--- src/rtl/ltc2324_rd.sv ---
// ltc2324_rd: LTC2324 four-lane serial readout; waits out conversion after sync falls, clocks NBITS SCK pulses, publishes four words.
module ltc2324_rd #(
  parameter int NBITS    = 16,
  parameter int WAIT_CYC = 8
) (
  input  logic             clk_10m,
  input  logic             rst_n,
  input  logic             sync,
  input  logic [3:0]       sdo,
  output logic             sck,
  output logic [NBITS-1:0] ch0_data,
  output logic [NBITS-1:0] ch1_data,
  output logic [NBITS-1:0] ch2_data,
  output logic [NBITS-1:0] ch3_data,
  output logic             data_valid,
  output logic             busy,
  output logic             overrun
);
  localparam int CW = $clog2(WAIT_CYC + 1);
  localparam int BW = $clog2(NBITS + 1);

  typedef enum logic [1:0] {S_IDLE, S_WAIT, S_SHIFT, S_DONE} state_t;

  state_t           state_q, state_d;
  logic [CW-1:0]    cnt_q, cnt_d;
  logic [BW-1:0]    bit_q, bit_d;
  logic             ph_q, ph_d;
  logic             sck_q, sck_d;
  logic             sync_dly_q, sync_dly_d;
  logic             dv_q, dv_d;
  logic             ovr_q, ovr_d;
  logic [NBITS-1:0] sr_q [4];
  logic [NBITS-1:0] sr_d [4];
  logic [NBITS-1:0] ch_q [4];
  logic [NBITS-1:0] ch_d [4];
  logic             fall, rise;

  assign fall = sync_dly_q & ~sync;
  assign rise = ~sync_dly_q & sync;

  // sck is registered from the upcoming phase so it rises on the cycle SHIFT begins
  always_comb begin
    state_d    = state_q;
    cnt_d      = cnt_q;
    bit_d      = bit_q;
    ph_d       = ph_q;
    sck_d      = 1'b0;
    sync_dly_d = sync;
    dv_d       = 1'b0;
    ovr_d      = ovr_q;
    sr_d       = sr_q;
    ch_d       = ch_q;
    if (rise && (state_q == S_WAIT || state_q == S_SHIFT)) begin
      state_d = S_IDLE;
      ovr_d   = 1'b1;
    end else begin
      case (state_q)
        S_IDLE: if (fall) begin
          state_d = S_WAIT;
          cnt_d   = '0;
        end
        S_WAIT: if (cnt_q == CW'(WAIT_CYC - 1)) begin
          state_d = S_SHIFT;
          bit_d   = '0;
          ph_d    = 1'b0;
          sck_d   = 1'b1;
        end else begin
          cnt_d = cnt_q + CW'(1);
        end
        S_SHIFT: if (!ph_q) begin
          ph_d = 1'b1;
          for (int i = 0; i < 4; i++) sr_d[i] = {sr_q[i][NBITS-2:0], sdo[i]};
        end else if (bit_q == BW'(NBITS - 1)) begin
          state_d = S_DONE;
        end else begin
          bit_d = bit_q + BW'(1);
          ph_d  = 1'b0;
          sck_d = 1'b1;
        end
        default: begin
          state_d = S_IDLE;
          ch_d    = sr_q;
          dv_d    = 1'b1;
        end
      endcase
    end
  end

  always_ff @(posedge clk_10m or negedge rst_n) begin
    if (!rst_n) begin
      state_q    <= S_IDLE;
      cnt_q      <= '0;
      bit_q      <= '0;
      ph_q       <= 1'b0;
      sck_q      <= 1'b0;
      sync_dly_q <= 1'b0;
      dv_q       <= 1'b0;
      ovr_q      <= 1'b0;
      sr_q       <= '{default: '0};
      ch_q       <= '{default: '0};
    end else begin
      state_q    <= state_d;
      cnt_q      <= cnt_d;
      bit_q      <= bit_d;
      ph_q       <= ph_d;
      sck_q      <= sck_d;
      sync_dly_q <= sync_dly_d;
      dv_q       <= dv_d;
      ovr_q      <= ovr_d;
      sr_q       <= sr_d;
      ch_q       <= ch_d;
    end
  end

  assign sck        = sck_q;
  assign ch0_data   = ch_q[0];
  assign ch1_data   = ch_q[1];
  assign ch2_data   = ch_q[2];
  assign ch3_data   = ch_q[3];
  assign data_valid = dv_q;
  assign busy       = (state_q == S_WAIT) || (state_q == S_SHIFT);
  assign overrun    = ovr_q;
endmodule
--- config.mk ---
export PLATFORM = asap7
export DESIGN_NAME = ltc2324_rd
export DESIGN_NICKNAME = d
export VERILOG_FILES = /design/src/rtl/ltc2324_rd.sv
export SDC_FILE = /design/constraint.sdc
export NUM_CORES = 1
export LEC_CHECK = 0
export BUFFER_PORTS_ARGS = -buffer_cell BUFx2_ASAP7_75t_R
export CORE_MARGIN = 2
export CORE_UTILIZATION = 25
export CORNER = TC
export DETAILED_ROUTE_END_ITERATION = 16
export PLACE_DENSITY = 0.48
export SLEW_MARGIN = 30
export SYNTH_ARGS = -nofsm -noshare
export SYNTH_HDL_FRONTEND = slang
export SYNTH_SLANG_ARGS = --single-unit
--- constraint.sdc ---
# times in ps, capacitances in fF
create_clock -name clk_10m -period 620 [get_ports clk_10m]
set_input_delay 124 -clock clk_10m [delete_from_list [all_inputs] [get_ports clk_10m]]
set_output_delay 124 -clock clk_10m [all_outputs]
set_load 0.5 [all_outputs]
--- asap7_excerpts/config.mk ---
# Some lines of asap7/config.mk
# The design's config.mk overrides what is set with ?=.
export DONT_USE_CELLS          = *x1p*_ASAP7* *xp*_ASAP7*
export DONT_USE_CELLS          += SDF* ICG*
export IO_PLACER_H             ?= M4
export IO_PLACER_V             ?= M5
export MIN_ROUTING_LAYER       ?= M2
export MIN_CLK_ROUTING_LAYER   ?= M4
export MAX_ROUTING_LAYER       ?= M7
--- asap7_excerpts/tech.lef ---
# Some lines of asap7/lef/asap7_tech_1x_201209.lef
LAYER M1
  TYPE ROUTING ;
  DIRECTION VERTICAL ;
  PITCH 0.036 ;
  WIDTH 0.018 ;
END M1
LAYER M2
  TYPE ROUTING ;
  DIRECTION HORIZONTAL ;
  WIDTH 0.018 ;
  PITCH 0.045 0.036 ;
END M2
LAYER M3
  TYPE ROUTING ;
  DIRECTION VERTICAL ;
  PITCH 0.036 ;
  WIDTH 0.018 ;
END M3
LAYER M4
  TYPE ROUTING ;
  DIRECTION HORIZONTAL ;
  PITCH 0.048 ;
  WIDTH 0.024 ;
END M4
LAYER M5
  TYPE ROUTING ;
  DIRECTION VERTICAL ;
  PITCH 0.048 ;
  WIDTH 0.024 ;
END M5
LAYER M6
  TYPE ROUTING ;
  DIRECTION HORIZONTAL ;
  PITCH 0.064 ;
  WIDTH 0.032 ;
END M6
LAYER M7
  TYPE ROUTING ;
  DIRECTION VERTICAL ;
  PITCH 0.064 ;
  WIDTH 0.032 ;
  TYPE ROUTING ;
  DIRECTION VERTICAL ;
END M7
# Some lines of asap7/lef/asap7sc7p5t_28_R_1x_220121a.lef
SITE asap7sc7p5t
  CLASS CORE ;
  SIZE 0.054 BY 0.270 ;
END asap7sc7p5t
--- asap7_excerpts/setRC.tcl ---
# Some lines of asap7/setRC.tcl
# kohm/um and fF/um, for estimates until the routed wires are extracted.
set_layer_rc -layer M2 -resistance 4.62311E-02 -capacitance 1.84542E-01
set_layer_rc -layer M3 -resistance 3.63251E-02 -capacitance 1.53955E-01
set_layer_rc -layer M4 -resistance 2.03083E-02 -capacitance 1.89434E-01
set_layer_rc -layer M5 -resistance 1.93005E-02 -capacitance 1.71593E-01
set_layer_rc -layer M6 -resistance 1.18619E-02 -capacitance 1.76146E-01
set_layer_rc -layer M7 -resistance 1.25311E-02 -capacitance 1.47030E-01
set_wire_rc -signal -resistance 3.23151E-02 -capacitance 1.73323E-01
set_wire_rc -clock -resistance 5.13971E-02 -capacitance 1.44549E-01
--- asap7_excerpts/cells.lib ---
/* Parts of the Liberty data used for synthesis and timing (excerpt, values as in the source).
   Cells: for some kinds of gate, the type with the most total area after synthesis (run 1). Some
   cells of the worst setup path after synthesis (run 1) are included. Some of that path's arcs have
   their delay table, with only the index points near the path's slews and loads. All files have the
   units and conditions of the first. Everything else is left out. */
/* asap7/lib/NLDM/asap7sc7p5t_AO_RVT_TT_nldm_211120.lib.gz */
library (asap7sc7p5t_AO_RVT_TT_nldm_211120) {
  delay_model : table_lookup;
  capacitive_load_unit (1,ff);
  leakage_power_unit : "1pW";
  time_unit : "1ps";
  voltage_unit : "1V";
  nom_temperature : 25;
  nom_voltage : 0.7;
  operating_conditions (PVT_0P7V_25C) {
    process : 1;
    temperature : 25;
    voltage : 0.7;
  }
  lu_table_template (delay_template_7x7_x1) {
    variable_1 : input_net_transition;
    variable_2 : total_output_net_capacitance;
  }
  cell (AOI21x1_ASAP7_75t_R) {
    area : 0.11664;
    leakage_power () {
      value : 126.959;
    }
    pin (Y) {
      direction : output;
      function : "(!A1 * !B) + (!A2 * !B)";
      timing () {
        related_pin : "A2";
        timing_sense : negative_unate;
        timing_type : combinational;
        cell_rise (delay_template_7x7_x1) {
          index_1 ("20, 40");
          index_2 ("0.36, 0.72, 1.44");
          values ( \
            "12.4691, 14.1163, 17.1697", \
            "15.6743, 17.6764, 21.3561" \
          );
        }
      }
    }
    pin (A1) {
      direction : input;
      capacitance : 1.11252;
    }
    pin (A2) {
      direction : input;
      capacitance : 0.963289;
    }
    pin (B) {
      direction : input;
      capacitance : 1.13437;
    }
  }
}
/* asap7/lib/NLDM/asap7sc7p5t_INVBUF_RVT_TT_nldm_220122.lib.gz */
library (asap7sc7p5t_INVBUF_RVT_TT_nldm_211120) {
  lu_table_template (delay_template_7x7_x1) {
    variable_1 : input_net_transition;
    variable_2 : total_output_net_capacitance;
  }
  cell (BUFx3_ASAP7_75t_R) {
    area : 0.08748;
    pin (Y) {
      direction : output;
      function : "A";
      timing () {
        related_pin : "A";
        timing_sense : positive_unate;
        timing_type : combinational;
        cell_fall (delay_template_7x7_x1) {
          index_1 ("20, 40, 80");
          index_2 ("5.76, 11.52, 23.04");
          values ( \
            "27.9728, 34.4761, 47.1618", \
            "34.4179, 41.1153, 53.6814", \
            "43.3931, 50.3196, 63.009" \
          );
        }
      }
    }
    pin (A) {
      direction : input;
      capacitance : 0.62959;
    }
  }
}
/* asap7/lib/NLDM/asap7sc7p5t_OA_RVT_TT_nldm_211120.lib.gz */
library (asap7sc7p5t_OA_RVT_TT_nldm_211120) {
  cell (OA21x2_ASAP7_75t_R) {
    area : 0.10206;
    leakage_power () {
      value : 177.822;
    }
    pin (Y) {
      direction : output;
      function : "(A1 * B) + (A2 * B)";
    }
    pin (A1) {
      direction : input;
      capacitance : 0.554684;
    }
    pin (A2) {
      direction : input;
      capacitance : 0.584891;
    }
    pin (B) {
      direction : input;
      capacitance : 0.572654;
    }
  }
}
/* asap7/lib/NLDM/asap7sc7p5t_SEQ_RVT_TT_nldm_220123.lib */
library (asap7sc7p5t_SEQ_RVT_TT_nldm_220123) {
  cell (DFFASRHQNx1_ASAP7_75t_R) {
    area : 0.37908;
    leakage_power () {
      value : 288.555;
    }
    pin (QN) {
      direction : output;
      function : "IQN";
    }
    pin (CLK) {
      direction : input;
      capacitance : 0.462899;
    }
    pin (D) {
      direction : input;
      capacitance : 0.561679;
    }
    pin (RESETN) {
      direction : input;
      capacitance : 0.73979;
    }
    pin (SETN) {
      direction : input;
      capacitance : 1.07945;
    }
    ff (IQN,IQNN) {
      clear : "!SETN";
      clocked_on : "CLK";
      next_state : "!D";
      preset : "!RESETN";
    }
  }
}
/* asap7/lib/NLDM/asap7sc7p5t_SIMPLE_RVT_TT_nldm_211120.lib.gz */
library (asap7sc7p5t_SIMPLE_RVT_TT_nldm_211120) {
  lu_table_template (delay_template_7x7_x1) {
    variable_1 : input_net_transition;
    variable_2 : total_output_net_capacitance;
  }
  cell (AND3x4_ASAP7_75t_R) {
    area : 0.20412;
    pin (Y) {
      direction : output;
      function : "(A * B * C)";
      timing () {
        related_pin : "C";
        timing_sense : positive_unate;
        timing_type : combinational;
        cell_rise (delay_template_7x7_x1) {
          index_1 ("20, 40");
          index_2 ("2.88, 5.76");
          values ( \
            "31.2124, 35.4305", \
            "34.5504, 38.8005" \
          );
        }
      }
    }
    pin (A) {
      direction : input;
      capacitance : 0.994911;
    }
    pin (B) {
      direction : input;
      capacitance : 0.952843;
    }
    pin (C) {
      direction : input;
      capacitance : 0.984791;
    }
  }
  cell (NAND2x1_ASAP7_75t_R) {
    area : 0.08748;
    pin (Y) {
      direction : output;
      function : "(!A) + (!B)";
      timing () {
        related_pin : "B";
        timing_sense : negative_unate;
        timing_type : combinational;
        cell_fall (delay_template_7x7_x1) {
          index_1 ("10, 20");
          index_2 ("2.88, 5.76, 11.52");
          values ( \
            "14.4145, 22.6994, 39.1016", \
            "17.7457, 25.9856, 42.3784" \
          );
        }
      }
    }
    pin (A) {
      direction : input;
      capacitance : 0.990183;
    }
    pin (B) {
      direction : input;
      capacitance : 0.990331;
    }
  }
  cell (NAND2x2_ASAP7_75t_R) {
    area : 0.1458;
    pin (Y) {
      direction : output;
      function : "(!A) + (!B)";
      timing () {
        related_pin : "B";
        timing_sense : negative_unate;
        timing_type : combinational;
        cell_rise (delay_template_7x7_x1) {
          index_1 ("5, 10");
          index_2 ("2.88, 5.76");
          values ( \
            "11.6375, 17.5814", \
            "13.3457, 19.2224" \
          );
        }
      }
    }
    pin (A) {
      direction : input;
      capacitance : 1.92205;
    }
    pin (B) {
      direction : input;
      capacitance : 2.03952;
    }
  }
}
---- The excerpt's cells in the synthesized netlist (run 1) ----
instances and area
  library cell                   count  total area (sq um)
  DFFASRHQNx1                    144    54.588
  AOI21x1                        64     7.465
  OA21x2                         67     6.838
  NAND2x1                        68     5.949
  BUFx3                          16     1.400
  AND3x4                         1      0.204
  NAND2x2                        1      0.146
  types not in the excerpt (25)  206    16.854
  all cells                      567    93.443

---- Cell delays on the worst setup path before layout (run 1) ----
OpenSTA, ideal clock, no wires.
launch
  kind .................................... input to register
  input arrival ........................... 124.0 ps
arcs
  library cell  arc    transitions  input transition (ps)  fanout  load (fF)  arc delay (ps)
  NAND2x2       B->Y   fall->rise   0.0                    6       3.51       11.2
  AND3x4        C->Y   rise->rise   30.0                   5       3.78       34.2
  NAND2x1       B->Y   rise->fall   17.3                   6       3.78       19.4
  BUFx3         A->Y   fall->fall   31.5                   10      9.62       36.1
  AOI21x1       A2->Y  fall->rise   26.2                   1       0.56       14.5
at the end point
  data arrival time ....................... 239.4 ps
  data required time ...................... 594.8 ps
  setup slack ............................. 355.4 ps

==> results of run 1 <==
==> cell usage after synthesis (2+ instances only) <==
cell type    number
AOI21x1          64
BUFx3            16
AND2x4           20
OA21x2           67
AO221x1           3
NAND2x1          68
INVx1            79
OR2x2             2
BUFx2            10
BUFx12f           2
OA211x2           2
AND2x2           45
AND3x1            6
AND5x1            2
OAI22x1           2
AO21x1            8
BUFx6f            2
DFFASRHQNx1     144
OR3x1             2
OAI21x1           2
NOR2x1           10
==> worst paths after layout <==
| kind | depth (start not counted) | end | start | slack, ps |
|---|---|---|---|---|
| worst max-delay path | 2 | busy | state_q[0] | 215 |
| worst min-delay path | 1 | sync_dly_q | sync | 44 |
| worst max register to register | 4 | sr_q[9] | state_q[0] | 271 |
| worst min register to register | 1 | sr_q[63] | sr_q[63] | 59 |
| max in group asynchronous | 3 | ch0_data[3] | rst_n | 472 |
| min in group asynchronous | 2 | ch2_data[5] | rst_n | 52 |
==> cell type report <==
cell class / instances / area, sq um
clock buffers: 20 / 3.98
clock inverters: 12 / 1.59
flip-flops and latches: 144 / 54.6
multi-input cells: 312 / 32.3
well taps: 142 / 4.14
inverters: 80 / 3.56
fillers: 1713 / 256
tie cells: 144 / 6.30
repair buffers: 84 / 7.58
==> sequential cells by signal, summed over array words and instances (netlist names) <==
name,cells
bit_q,5
ch0_data,16
ch1_data,16
ch2_data,16
ch3_data,16
cnt_q,4
data_valid,1
overrun,1
ph_q,1
sck,1
sr_q,64
state_q,2
sync_dly_q,1
==> per-stage QoR <==
stage | area (sq um) | utilization [%]
floorplan | 99.7 | -
global placement | 107 | 29.0
detailed placement | 107 | 29.0
CTS | 113 | 30.5
global route | 114 | 30.9
finish | 114 | 30.9
==> layout by cell type (no fill, tap or decap), drive strengths merged, types with 3 or more instances in the layout <==
master and n:
NAND2 69, BUF 104, AOI21 64, INV 90, OA21 67, DFFASRHQN 144, TIEHI 144, AO221 3
AND3 7, AND2 65, NOR2 10, AO21 8
==> critical path: stages, from the launching register on <==
cell and delay [ps]:
DFFASRHQNx1 112, XOR2x2 59, BUFx2 20
==> power by group through the flow <==
stage                     Sequential (mW)  Clock, mW  Combinational [mW]
after floorplan                     0.472          0               0.244
after global placement              0.485          0               0.322
after detailed placement            0.485          0               0.323
after CTS                           0.478      0.273               0.324
after global routing                0.483      0.282               0.348
final                               0.476      0.266               0.321
==> metal layers <==
layer	track usage (%)	vias to the layer above	routed length [microns]	part of all wire (%)
M1	-	2075	-	-
M5	1.37	0	48	2.8
M3	7.19	161	777	46
M2	9.21	3139	742	44
M7	0	-	0	0
M6	0	0	0	0
M4	1.86	58	116	6.9
==> kinds of logic after synthesis <==
family / synth area share, %
compound gates: 17.7
simple gates: 16.7
other cells: 0.0468
flops: 58.4
buf+inv: 6.96
xor+xnor: 0.172
==> flow_summary_export.csv, run 1 <==
group,metric,value,unit
status,status,"completed",
detailed_routing,drcViolationCount,0,
setup_path,arrival,281,ps
synthesis,synth_top_area_cell,"DFFASRHQNx1",
pwr,max-vdd-ir-drop,1.82,mV
clock_tree,h-tree-depth,4,
floorplanning,rows,71,
sta,layout_setup_ws,215,ps
sta,finalSetupViolCount,0,
pwr,p_leak,89.9,nW
setup_path,critical_path.startpoint_type,"flop",
synthesis,synthCells,567,
synthesis,syn_area,93.4,sq um
floorplanning,start_util,25.3,%
detailed_routing,viasPerCell,5.79,
clock_tree,clk_latency,86,ps
sta,hold_slack,44.4,ps
setup_path,end_kind,"primary output",
sta,hold_violations,0,
sta,skew,5.90,ps
placed_design,dpl.cell_count,902,
layout,final_cells,938,
floorplanning,chipHeight,23.3,microns
clock_tree,postCtsHoldBufs,0,
layout,num_antenna_cells,0,
pwr,p_int,0.718,mW
global_route,grt_overflow,0,
global_route,grt_usage,3.98,%
pwr,p_sw,0.345,mW
pwr,power.share.clock,25.0,%
pwr,power_per_cell_area,9320,nW/um^2
pwr,p_comb_share,30.2,%
hold_path,hp-class,"input port to flop",
floorplanning,die_area,544,sq um
sta,relSlewSlack,45.0,%
synthesis,synthDistinctLibCells,32,
run,drv_cap,0,
setup_path,required,496,ps
synthesis,async_flop_share,100,%
clock_tree,root_buffer,"BUFx4",
synthesis,ys_warn_count,1,
global_route,grt_pass1_wl,2.71,mm
layout,nets,790,
floorplanning,coreArea,370,sq um
global_route,first_global_vias,4981,
floorplanning,io_pins,75,
clock_tree,ctsLongestPathBuffers,2,
synthesis,synth_top_area_share,58.4,%
placed_design,dpl.hpwl,1.11,mm
sta,min_period,405,ps
detailed_routing,ant_nets,0,
synthesis,synth_ff_type,"DFFASRHQNx1",
synthesis,seq_area_frac_synth,58.4,%
placed_design,gpl.final_weighted_congestion,0.520,
clock_tree,clock_sinks,144,
global_route,grt_max_degree,74,
pwr,p_seq_share,44.8,%
floorplanning,fp.dieW,23.3,microns
detailed_routing,initialDrtViolationCount,152,
detailed_routing,vias,5433,
placed_design,portBuffers,74,
sta,fin_tns_setup,0,ps
clock_tree,numCtsBuffers,17,
setup_path,crit_type,"flop to primary output",
pwr,total_power,1.06,mW
synthesis,synth.avg_cell_area,0.165,sq um
clock_tree,cts_tree,"built",
detailed_routing,wire_per_inst,1.80,microns
synthesis,ys_seq_elements,144,
setup_path,cp_max_fo,15,
pwr,switching_share,32.5,%
clock_tree,clk_pin_slew,18,ps
detailed_routing,totalWireLength,1.69,mm
placed_design,pre_cts_slack,237,ps
sta,maxSlewViolCount,0,
sta,finalCritPeriodShare,65.2,%
clock_tree,cts_resized,0,
detailed_routing,first_pass_iters,2,
sta,max_freq,2.47,GHz
clock_tree,cts_post_setup_buffers_inserted,0,
sta,rsz0062_at_grt,"false",
layout,layout-drive-gt1-share,32.4,%
synthesis,synth_area_leaders,"DFFASRHQNx1, AOI21x1, OA21x2, NAND2x1, AND2x2",
sta,tightest_slew,176,ps
layout,area_growth,22.0,%
Note: power is estimated with default switching activity, not from simulation.
==> inputs of run 2 (changes only) <==
==> constraint.sdc (replaced) <==
# times in ps, capacitances in fF
create_clock -name clk_10m -period 373 [get_ports clk_10m]
set_input_delay 74.6 -clock clk_10m [delete_from_list [all_inputs] [get_ports clk_10m]]
set_output_delay 74.6 -clock clk_10m [all_outputs]
set_load 0.5 [all_outputs]
==> run 2 against run 1 <==
- worst hold slack worse by 35 ps
- combinational power grew 69%
- count of clock-buffer cells in the layout grew 4
- clock power grew 69%
- die area did not move
- sequential power is 65% higher
- register-to-register slack worse by 220 ps
- sequential share of layout area up 0.23 points
- clock skew down 0.33 ps
- routed wire length up 1.1%
- critical endpoint unchanged
- largest cell class unchanged
- largest power group unchanged
==> flow_summary_export.csv, run 2 (synthesis gave the netlist of run 1 again) <==
group,metric,value,unit
status,status,"completed",
placed_design,pre_cts_slack,68.7,ps
clock_tree,root_buffer,"BUFx4",
placed_design,gpl.final_weighted_congestion,0.512,
sta,finalSetupViolCount,0,
detailed_routing,m2_length,751,microns
clock_tree,cts_resized,0,
setup_path,critical_path.startpoint_type,"flop",
layout,nets,791,
pwr,p_leak,89.9,nW
setup_path,crit_type,"flop to primary output",
setup_path,end_kind,"primary output",
global_route,first_global_vias,5168,
global_route,grt_usage,4.00,%
layout,fin_area,113,sq um
layout,area_growth,21.5,%
sta,layout_setup_ws,43.6,ps
layout,regMostFlops,"sr_q",
pwr,max-vdd-ir-drop,3.28,mV
detailed_routing,vias,5425,
placed_design,dpl.cell_count,905,
layout,largest_reg_flops,64,
floorplanning,fp.dieW,23.3,microns
detailed_routing,totalWireLength,1.70,mm
sta,tightest_slew,158,ps
setup_path,cpMaxStageDelayCell,"DFFASRHQNx1",
detailed_routing,first_pass_iters,3,
layout,layout_common_cells,"DFFASRHQNx1, TIEHIx1, INVx1",
layout,layout-drive-gt1-share,32.4,%
sta,hold_slack,8.96,ps
detailed_routing,dr_wl_m4,112,microns
floorplanning,chipHeight,23.3,microns
sta,finalCritPeriodShare,88.3,%
detailed_routing,route.m3.wl,780,microns
layout,num_antenna_cells,0,
pwr,total_power,1.78,mW
sta,skew,5.56,ps
detailed_routing,wire_per_inst,1.82,microns
floorplanning,die_area,544,sq um
sta,max_freq,3.04,GHz
sta,relSlewSlack,50.6,%
layout,finish.utilization,30.7,%
setup_path,arrival,255,ps
detailed_routing,initialDrtViolationCount,117,
sta,fin_tns_setup,0,ps
detailed_routing,ant_nets,0,
floorplanning,coreArea,370,sq um
setup_path,cpPeakStageDelay,67,ps
layout,final_cells,938,
clock_tree,clk_latency,86,ps
hold_path,hp-class,"input port to flop",
clock_tree,ctsLongestPathBuffers,2,
sta,maxSlewViolCount,0,
clock_tree,h-tree-depth,4,
global_route,grt_overflow,0,
setup_path,cp_max_fo,13,
pwr,power_per_cell_area,15700,nW/um^2
setup_path,required,298,ps
clock_tree,clk_pin_slew,16,ps
run,drv_cap,0,
detailed_routing,drcViolationCount,0,
sta,min_period,329,ps
clock_tree,clock_sinks,144,
placed_design,portBuffers,74,
global_route,grt_max_degree,75,
clock_tree,cts_tree,"built",
sta,rsz0062_at_grt,"false",
sta,hold_violations,0,
floorplanning,start_util,25.3,%
placed_design,dpl_cell_area,108,sq um
layout,fillers,1732,
floorplanning,io_pins,75,
clock_tree,numCtsBuffers,17,
placed_design,dpl.hpwl,1.15,mm
setup_path,crit_path_cell_trace,"BUFx3 > XOR2x2 > BUFx2",
global_route,grt_pass1_wl,2.73,mm
detailed_routing,viasPerCell,5.78,
floorplanning,rows,71,
==> run 2: changes by cell type in the layout (fill, tap and decap cells not counted) <==
cell | previous run | this run
BUFx8 | 0 | 3
INVx3 | 2 | 5
INVx4 | 3 | 2
BUFx10 | 20 | 21
INVx5 | 4 | 1
INVx6 | 2 | 0
BUFx16f | 3 | 0
BUFx24 | 1 | 2
BUFx6f | 2 | 3
CKINVDCx5p33 | 2 | 0
BUFx2 | 73 | 75
==> run 2: final cells by class <==
class | count | area [sq um] | area share [%]
clock inverter | 7 | 0.539 | 0.475
clock buffer | 24 | 4.71 | 4.15
tie | 144 | 6.30 | 5.55
tap | 142 | 4.14 | 3.65
multi-input combinational | 312 | 32.3 | 28.5
sequential | 144 | 54.6 | 48.1
timing repair buffer | 85 | 7.35 | 6.47
inverter | 80 | 3.56 | 3.13
==> run 2: worst paths after layout <==
check | start | endpoint | slack (ps) | cells after the start
min | sdo[3] | sr_q[0] | 9 | 2
max reg2reg | state_q[1] | ch0_data[14] | 53 | 4
min in group asynchronous | rst_n | ch2_data[5] | 14 | 2
max in group asynchronous | rst_n | ch0_data[4] | 230 | 3
min reg2reg | sr_q[31] | sr_q[31] | 60 | 1
max | state_q[0] | busy | 44 | 3
==> run 2: critical path: cells and delay by family, from the launching register on <==
kind	cells	cell delay, ps
buffers and inverters	2	58
flip-flops	1	67
XOR/XNOR	1	43
==> run 2: timing repair <==
action | in CTS | in global routing
hold buffers | 1 | 1
endpoints found under the hold margin | 1 | 4
setup buffers | 0 | 0
==> run 2: per-layer routing <==
layer | GRT usage (%) | up-vias | part of all wire (%)
M7 | 0 | - | 0
M6 | 0 | 0 | 0
M5 | 1.41 | 0 | 3.5
M4 | 1.81 | 55 | 6.6
M3 | 7.41 | 161 | 46
M2 | 9.10 | 3133 | 44
M1 | - | 2076 | -
==> run 2: report_power, final <==
group	switching, mW	internal, mW	leakage (nW)
combinational	0.266	0.275	53.9
sequential	0.104	0.683	28.4
clock	0.183	0.266	7.56
==> inputs of run 3 (changes only) <==
--- a/config.mk
+++ b/config.mk
@@ -10,6 +10,7 @@
 export CORE_UTILIZATION = 25
 export CORNER = TC
 export DETAILED_ROUTE_END_ITERATION = 16
+export MAX_ROUTING_LAYER = M5
 export PLACE_DENSITY = 0.48
 export SLEW_MARGIN = 30
 export SYNTH_ARGS = -nofsm -noshare
==> run 3 against run 2 <==
- sequential power barely moved
- global-route usage rose by 1.2 points
- worst hold slack got worse by 0.45 ps
- count of clock-buffer cells in the layout rose by 1
- die area did not move
- non-clock buffer count fell by 1
- largest cell class unchanged
==> flow_summary_export.csv, run 3 (synthesis gave the netlist of run 1 again) <==
group,metric,value,unit
setup_path,reg2reg_slack,67,ps
global_route,grt_overflow,0,
setup_path,ff2ff_path_depth,5,
clock_tree,postCtsHoldBufs,1,
setup_path,required,298,ps
detailed_routing,vias,5392,
floorplanning,die_area,544,sq um
setup_path,cp_num_buf_inv,2,
sta,relSlewSlack,43.7,%
layout,largest_reg_flops,64,
sta,skew,5.84,ps
detailed_routing,wire_per_inst,1.79,microns
layout,layout-drive-gt1-share,32.4,%
floorplanning,rows,71,
run,drv_cap,0,
clock_tree,numCtsBuffers,17,
detailed_routing,first_pass_iters,2,
clock_tree,cts_post_setup_buffers_inserted,0,
layout,fillers,1757,
detailed_routing,initialDrtViolationCount,113,
global_route,first_global_vias,5014,
placed_design,dpl.hpwl,1.11,mm
floorplanning,chipHeight,23.3,microns
pwr,power_per_cell_area,15600,nW/um^2
setup_path,timing.rr.end,"sr_q[28]",
sta,finalSetupViolCount,0,
layout,regMostFlops,"sr_q",
clock_tree,root_buffer,"BUFx4",
global_route,grt_usage,5.17,%
setup_path,cpMaxStageDelayCell,"DFFASRHQNx1",
pwr,total_power,1.77,mW
layout,num_antenna_cells,0,
setup_path,rr_startpoint,"state_q[1]",
layout,layout_common_cells,"DFFASRHQNx1, TIEHIx1, INVx1",
hold_path,min_from,"sdo[3]",
setup_path,arrival,255,ps
clock_tree,clock_sinks,144,
clock_tree,ctsLongestPathBuffers,2,
global_route,grt_pass1_wl,2.70,mm
sta,min_period,329,ps
placed_design,portBuffers,74,
status,status,"completed",
hold_path,min_path_cells,2,
detailed_routing,viasPerCell,5.75,
hold_path,hold_end,"sr_q[0]",
sta,hold_violations,0,
detailed_routing,drcViolationCount,0,
detailed_routing,totalWireLength,1.68,mm
setup_path,cp_max_fo,13,
setup_path,critical_path.startpoint_type,"flop",
pwr,max-vdd-ir-drop,3.10,mV
clock_tree,clk_latency,85,ps
clock_tree,h-tree-depth,4,
sta,max_freq,3.04,GHz
sta,maxSlewViolCount,0,
pwr,p_leak,89.0,nW
hold_path,hp-class,"input port to flop",
setup_path,cpPeakStageDelay,67,ps
floorplanning,start_util,25.3,%
sta,tightest_slew,180,ps
setup_path,crit_path_cell_trace,"BUFx3 > XOR2x2 > BUFx2",
layout,nets,790,
floorplanning,io_pins,75,
setup_path,crit_type,"flop to primary output",
sta,fin_tns_setup,0,ps
layout,area_growth,21.1,%
clock_tree,cts_tree,"built",
placed_design,gpl.final_weighted_congestion,0.543,
clock_tree,cts_resized,0,
floorplanning,fp.dieW,23.3,microns
setup_path,crit_family,"flip-flops",
sta,finalCritPeriodShare,88.3,%
clock_tree,clk_pin_slew,16,ps
global_route,grt_max_degree,108,
setup_path,end_kind,"primary output",
sta,rsz0062_at_grt,"false",
detailed_routing,ant_nets,0,
floorplanning,coreArea,370,sq um
-- run 3: power by group --
group | total [mW] | internal [mW] | switching (mW)
clock | 0.447 | 0.266 | 0.181
combinational | 0.537 | 0.272 | 0.265
sequential | 0.786 | 0.683 | 0.103
total | 1.77 | 1.22 | 0.549
-- run 3: layer usage --
metal  GRT usage (%)  up-vias  wire length [microns]
M2              9.25     3104                    746
M4              1.88       53                    117
M1                 -     2075                      -
M3              7.13      160                    754
M6                 -        0                      0
M7                 -        -                      0
M5              1.37        0                     58
-- run 3: final cells by class --
class	count	area [sq um]	area share, %
Timing Repair Buffer	84	6.98	6.17
Tie cell	144	6.30	5.57
Clock buffer	25	4.75	4.20
Sequential cell	144	54.6	48.2
Multi-Input combinational cell	312	32.3	28.5
Clock inverter	7	0.539	0.477
Tap cell	142	4.14	3.66
Inverter	80	3.56	3.14
-- run 3: how the worst max path moves through the flow --
| stage | from | endpoint | slack, ps | cells past startpoint |
|---|---|---|---|---|
| after floorplan | state_q[0] | state_q[0] | 139 | 5 |
| final | state_q[0] | busy | 44 | 3 |
| after global routing | state_q[0] | busy | 29 | 3 |
| after global placement | sync | sr_q[26] | 70 | 6 |
| after CTS | state_q[0] | busy | 38 | 3 |
| after detailed placement | sync | sr_q[26] | 68 | 6 |
-- run 3: stage by stage --
| step | hold WS [ps] | area (sq um) | utilization, % | setup slack [ps] | instances |
|---|---|---|---|---|---|
| after global routing | 1.05 | 113 | 30.6 | 28.6 | 938 |
| after global placement | 60.3 | 108 | 29.2 | 69.9 | 905 |
| after detailed placement | 60.4 | 108 | 29.2 | 68.3 | 905 |
| after floorplan | 53.4 | 99.7 | - | 139 | 710 |
| after CTS | 3.18 | 113 | 30.6 | 37.7 | 938 |
| final | 8.51 | 113 | 30.6 | 43.6 | 938 |
